==> src/rtl/immed_table_pkg.sv <==
// Shared types and default-value function for the programmable immediate table.
// Defaults: 0, then powers of two 1..2^(H-1), then -1, -2, ... -2^(H-2).
package immed_pkg;

  typedef enum logic {
    IDLE    = 1'b0,
    RESTORE = 1'b1
  } immed_state_t;

  localparam int MAX_W = 64;

  // Computes at 64 bits, then masks to width; the caller casts to its WIDTH.
  function automatic logic [MAX_W-1:0] immed_default(input int idx, input int width,
                                                     input int idx_w);
    int               h;
    logic [MAX_W-1:0] v;
    logic [MAX_W-1:0] mask;
    h = (1 << idx_w) / 2;
    if (idx == 0) begin
      v = '0;
    end else if (idx <= h) begin
      v = 64'd1 << (idx - 1);
    end else begin
      v = -(64'd1 << (idx - h - 1));
    end
    mask = (width >= MAX_W) ? {MAX_W{1'b1}} : ~({MAX_W{1'b1}} << width);
    return v & mask;
  endfunction

endpackage

==> src/rtl/immed_table_if.sv <==
// Operand-B read path, single-entry write port and restore control for immed_table.
// Write handshake: a write is taken at a rising edge where wr_valid && wr_ready; the master
// holds wr_valid/wr_idx/wr_data stable until then, and wr_ready never depends on wr_valid.
interface immed_table_if #(
  parameter int WIDTH = 8,
  parameter int IDX_W = 3
);
  logic             ALUSrc;
  logic [IDX_W-1:0] immed;
  logic [WIDTH-1:0] datB;
  logic [WIDTH-1:0] inB;
  logic             wr_valid;
  logic             wr_ready;
  logic [IDX_W-1:0] wr_idx;
  logic [WIDTH-1:0] wr_data;
  logic             restore_req;
  logic             busy;
  logic             done;

  modport master (
    output ALUSrc, immed, datB, wr_valid, wr_idx, wr_data, restore_req,
    input  inB, wr_ready, busy, done
  );

  modport slave (
    input  ALUSrc, immed, datB, wr_valid, wr_idx, wr_data, restore_req,
    output inB, wr_ready, busy, done
  );
endinterface

==> src/rtl/immed_table.sv <==
// Programmable immediate table with built-in ALUSrc operand-B mux and a restore FSM
// that walks every entry back to its default, one per cycle.
module immed_table
  import immed_pkg::*;
#(
  parameter int WIDTH = 8,
  parameter int IDX_W = 3
) (
  input  logic         Clk,
  input  logic         Reset_n,
  immed_table_if.slave bus,
  output immed_state_t state_o
);

  localparam int DEPTH = 1 << IDX_W;

  immed_state_t     state_q, state_d;
  logic [IDX_W-1:0] ctr_q, ctr_d;
  logic             done_q, done_d;
  logic             wr_fire;
  logic [WIDTH-1:0] def_tab [DEPTH];
  logic [WIDTH-1:0] table_q [DEPTH];

  for (genvar g = 0; g < DEPTH; g++) begin : g_def
    assign def_tab[g] = WIDTH'(immed_default(g, WIDTH, IDX_W));
  end

  always_ff @(posedge Clk or negedge Reset_n) begin
    if (!Reset_n) begin
      state_q <= IDLE;
      ctr_q   <= '0;
      done_q  <= 1'b0;
    end else begin
      state_q <= state_d;
      ctr_q   <= ctr_d;
      done_q  <= done_d;
    end
  end

  // A restore_req seen while already restoring is deliberately ignored.
  always_comb begin
    state_d = state_q;
    ctr_d   = ctr_q;
    done_d  = 1'b0;
    case (state_q)
      IDLE: begin
        if (bus.restore_req) begin
          state_d = RESTORE;
          ctr_d   = '0;
        end
      end
      RESTORE: begin
        ctr_d = ctr_q + 1'b1;
        if (ctr_q == IDX_W'(DEPTH - 1)) begin
          state_d = IDLE;
          done_d  = 1'b1;
        end
      end
      default: state_d = IDLE;
    endcase
  end

  assign bus.wr_ready = (state_q == IDLE) && !bus.restore_req;
  assign wr_fire      = bus.wr_valid && bus.wr_ready;

  always_ff @(posedge Clk or negedge Reset_n) begin
    if (!Reset_n) begin
      for (int i = 0; i < DEPTH; i++) begin
        table_q[i] <= WIDTH'(immed_default(i, WIDTH, IDX_W));
      end
    end else if (state_q == RESTORE) begin
      table_q[ctr_q] <= def_tab[ctr_q];
    end else if (wr_fire) begin
      table_q[bus.wr_idx] <= bus.wr_data;
    end
  end

  assign bus.inB  = bus.ALUSrc ? table_q[bus.immed] : bus.datB;
  assign bus.busy = (state_q == RESTORE);
  assign bus.done = done_q;
  assign state_o  = state_q;

endmodule

==> src/flat_wrapper.sv <==
// flat-port wrapper written by rule: the top's interface ports become plain ports
module immed_table_flat import immed_pkg::*;
#(
  parameter int WIDTH = 8,
  parameter int IDX_W = 3
)
  (Clk, Reset_n, state_o, bus_ALUSrc, bus_immed, bus_datB, bus_wr_valid, bus_wr_idx, bus_wr_data, bus_restore_req, bus_inB, bus_wr_ready, bus_busy, bus_done);
  immed_table_if #(.WIDTH(WIDTH), .IDX_W(IDX_W)) bus_i ();
  input  logic Clk;
  input  logic Reset_n;
  output immed_state_t state_o;
  input wire logic [$bits(bus_i.ALUSrc)-1:0] bus_ALUSrc;
  input wire logic [$bits(bus_i.immed)-1:0] bus_immed;
  input wire logic [$bits(bus_i.datB)-1:0] bus_datB;
  input wire logic [$bits(bus_i.wr_valid)-1:0] bus_wr_valid;
  input wire logic [$bits(bus_i.wr_idx)-1:0] bus_wr_idx;
  input wire logic [$bits(bus_i.wr_data)-1:0] bus_wr_data;
  input wire logic [$bits(bus_i.restore_req)-1:0] bus_restore_req;
  output wire logic [$bits(bus_i.inB)-1:0] bus_inB;
  output wire logic [$bits(bus_i.wr_ready)-1:0] bus_wr_ready;
  output wire logic [$bits(bus_i.busy)-1:0] bus_busy;
  output wire logic [$bits(bus_i.done)-1:0] bus_done;
  assign bus_i.ALUSrc = bus_ALUSrc;
  assign bus_i.immed = bus_immed;
  assign bus_i.datB = bus_datB;
  assign bus_i.wr_valid = bus_wr_valid;
  assign bus_i.wr_idx = bus_wr_idx;
  assign bus_i.wr_data = bus_wr_data;
  assign bus_i.restore_req = bus_restore_req;
  assign bus_inB = bus_i.inB;
  assign bus_wr_ready = bus_i.wr_ready;
  assign bus_busy = bus_i.busy;
  assign bus_done = bus_i.done;
  immed_table #(.WIDTH(WIDTH), .IDX_W(IDX_W)) u_core (.Clk(Clk), .Reset_n(Reset_n), .bus(bus_i), .state_o(state_o));
endmodule
==> config.mk <==
export PLATFORM = ihp-sg13g2
export DESIGN_NAME = immed_table_flat
export DESIGN_NICKNAME = d
export VERILOG_FILES = /design/src/rtl/immed_table_pkg.sv /design/src/rtl/immed_table_if.sv /design/src/rtl/immed_table.sv /design/src/flat_wrapper.sv
export SDC_FILE = /design/constraint.sdc
export NUM_CORES = 1
export LEC_CHECK = 0
export ABC_AREA = 1
export BUFFER_PORTS_ARGS = -buffer_cell sg13g2_buf_1
export CORE_MARGIN = 30
export CORE_UTILIZATION = 59
export DETAILED_ROUTE_END_ITERATION = 7
export GPL_ROUTABILITY_DRIVEN = 1
export PLACE_DENSITY = 0.78
export SKIP_CTS_REPAIR_TIMING = 1
export SYNTH_ARGS = -nofsm -noshare
export SYNTH_HDL_FRONTEND = slang
export SYNTH_SLANG_ARGS = --single-unit
export TNS_END_PERCENT = 10
==> constraint.sdc <==
create_clock -name Clk -period 2.05 [get_ports Clk]
set_clock_uncertainty 0.05 [all_clocks]
set_input_delay 0.615 -clock Clk [delete_from_list [all_inputs] [get_ports Clk]]
set_output_delay 0.615 -clock Clk [all_outputs]
set_load 0.01 [all_outputs]
==> metrics.md <==
| Metric | Value |
|---|---|
| Crit path time final | `1.99 ns` |
| Largest family of logic cells by synthesized area | `simple AND/OR/NAND/NOR gates` |
| Worst Path Max Fanout | `8` |
| CTS buffer count | `17` |
| Leak | `266 nW` |
| DR DRC count | `0` |
| P&R area growth vs syn | `12.5%` |
| Achievable Freq | `0.504 GHz` |
| Max_slew headroom | `84.8%` |
| Hold WS | `0.244 ns` |
| Sequential Power Share | `56.5%` |
| Largest net degree at the start of global routing | `17` |
| Worst-case clock buffer depth | `2` |
| Cell area after placement | `7450 um^2` |
| Switch share | `26.8%` |
| Worst-path clk slew | `0.03 ns` |
| Multi-input gate area | `2960 um^2` |
| Internal | `3.40 mW` |
| Final nets | `626` |
| GP Congestion | `0.519` |
| Initial antenna violation count | `0` |
| Total power | `4.64 mW` |
| Max-fanout violation count | `1` |
| Simple-Gate Fraction of Synth Area | `34.1%` |
| Well Taps | `0` |
| IO Pins | `39` |
| Top post-synthesis cells by count | `nand2_1, nand3_1, dfrbpq_1` |
| R2R depth | `7` |
| Drt first pass iters | `4` |
| Detailed-route via count | `3791` |
| Biggest area consumer among synthesized cells | `dfrbpq_1` |
| Gate Count Post-Synth | `520` |
| Clock Root Buffer | `buf_4` |
| Chip width | `169 um` |
| Tcrit/Tclk final | `96.9%` |
| Arrival time worst endpoint | `1.32 ns` |
| Dpl hpwl | `12600 um` |
| Placed insts | `580` |
| Status | `finished with violations` |
| Core area | `11500 um^2` |
| CTS tree | `built` |
| Worst skew pair latency | `0.33 ns` |
| ANT nets after route | `0` |
| Post-synthesis sequential area ratio | `47.9%` |
| Via density | `6.24` |
| Fraction of layout cells with a size suffix above 1 | `9.54%` |
| Post-synthesis xor/xnor area fraction | `0%` |
| Final std cells w/o fill | `608` |
| Syn avg cell area | `13.6 um^2` |
| Cell Area, Synth | `7060 um^2` |
| Post-synthesis compound-gate area fraction | `7.74%` |
| Std cell rows | `28` |
| Synth warnings | `1` |
| Clk sink count | `69` |
| Setup CP Type | `in2out` |
| Number of global-route vias before repair | `3644` |
| Pwr Density | `585 nW/um^2` |
| Most frequent cell after synthesis | `nand2_1` |
| Die extent in y | `169 um` |
| Gr ovfl total | `0` |
| Buffers on Ports | `38` |
| Initial DRC count | `321` |
| Violated checks | `fanout limit` |
| P_sw | `1.24 mW` |
| Detailed Route WL | `15800 um` |
| Crit. End Element | `primary output` |
| Drt wl/cell | `26.0 um` |
| CP required | `1.38 ns` |
| Initial Util | `61.2%` |
| Synth area leaders | `dfrbpq_1, nand2_1, nand3_1` |
| Fin area | `7940 um^2` |
| Top cell type's share of synthesized area | `47.9%` |
| Worst slew pin tran | `0.381 ns` |
| # fillers | `570` |
| Die area | `28700 um^2` |
| Mux contribution to synthesized area | `0%` |
| Global-route wire length before repair | `24100 um` |
| Total track usage | `7.54%` |
| Top FF cell, synth | `dfrbpq_1` |
| Combinational power share | `22.3%` |
| Seq cells post-synth | `69` |
| H-tree depth | `4` |
| Peak supply drop | `0.00718 V` |
| WHS Path Cells | `2` |
| Hold WC Path Type | `reg2reg` |
| Worst setup SP type | `primary input` |
| Storage cell area | `3380 um^2` |
| Max-cap check violation count | `0` |
| Netlist cell types | `23` |
| Final Max Slew Viols | `0` |
| Inserted Diodes | `0` |
| Final setup violation count | `0` |
| Final Hold Violating Endpoints | `0` |
| RSZ-0062 raised after global routing | `yes` |
| Clk pwr share | `21.1%` |
| Synthesized Nets | `547` |
==> critical path, cell delays in order <==
cell     delay (ns)
buf_2          0.07
buf_8          0.08
buf_2          0.10
nand2_1        0.05
nand3_1        0.11
nand3_1        0.07
nand3_1        0.08
nand2_1        0.05
buf_2          0.09
==> metal layers <==
layer,global-route usage [%],vias up,wire length (um)
Metal1,-,1892,-
Metal2,18.9,1719,8040
Metal3,11.9,178,6910
Metal4,0.0626,2,857
Metal5,0,-,3
==> area by class of cell <==
class	instances	share of cell area (%)
inverter	71	4.98
multi-input combinational	352	37.3
timing repair buffer	88	9.50
sequential	69	42.6
clock buffer	17	4.93
clock inverter	11	0.754
==> metrics by stage <==
stage	setup TNS, ns	util [%]	worst slack (ns)
after detailed placement	0	64.6	0.000279
after global routing	-0.00338	68.9	-0.00191
after global placement	0	64.6	0.0172
after CTS	0	68.5	0.00243
final	0	68.9	0.0640
after floorplan	0	-	0.145
==> path summary, 6_finish.rpt <==
path                               startpoint            endpoint  slack (ns)
max in group asynchronous             Reset_n  u_core.table_q[22]        0.91
hold reg to reg            u_core.table_q[54]  u_core.table_q[54]        0.24
setup / recovery                 bus_immed[2]          bus_inB[7]        0.06
setup reg to reg              u_core.bus.busy  u_core.table_q[14]        0.62
min in group asynchronous             Reset_n  u_core.table_q[57]        0.57
hold / removal             u_core.table_q[54]  u_core.table_q[54]        0.24
==> cell usage in the layout (no fill, tap or decap) <==
| cell | synthesis | final |
|---|---|---|
| nand3_1 | 103 | 103 |
| inv_2 | 3 | 5 |
| a21o_1 | 1 | 1 |
| nand2_1 | 135 | 134 |
| inv_1 | 68 | 77 |
| a21oi_2 | 3 | 3 |
| a21oi_1 | 5 | 5 |
| nor2_2 | 2 | 2 |
| dfrbpq_1 | 69 | 69 |
| nor2_1 | 27 | 27 |
| buf_2 | 2 | 16 |
| nand2b_1 | 3 | 3 |
| and2_1 | 1 | 1 |
| nor3_1 | 1 | 1 |
| nor2b_1 | 7 | 7 |
| buf_8 | 3 | 20 |
| nor3_2 | 1 | 1 |
| nand2_2 | 6 | 7 |
| buf_4 | 5 | 4 |
| o21ai_1 | 49 | 49 |
| nand4_1 | 8 | 8 |
| buf_1 | 17 | 65 |
==> registers in the layout (all words and copies together), names as in the netlist <==
signal,flops
u_core.bus.busy,1
u_core.bus.done,1
u_core.ctr_q,3
u_core.table_q,64
==> power by group through the flow <==
| stage | Sequential [mW] | Clock (mW) | Combinational (mW) |
|---|---|---|---|
| finish | 2.62 | 0.982 | 1.04 |
| global route | 2.65 | 1.05 | 1.16 |
| CTS | 2.62 | 0.997 | 1.01 |
| detailed placement | 2.64 | 0 | 1.00 |
| global placement | 2.64 | 0 | 0.966 |
| floorplan | 2.57 | 0 | 0.800 |
==> kinds of logic (layout without fill, tap and decap cells) <==
family / count (synthesis) / in the layout
compound gates: 58 / 58
flops: 69 / 69
simple gates: 294 / 294
buf+inv: 99 / 187
No activity file was read; power rests on OpenSTA's default activity.
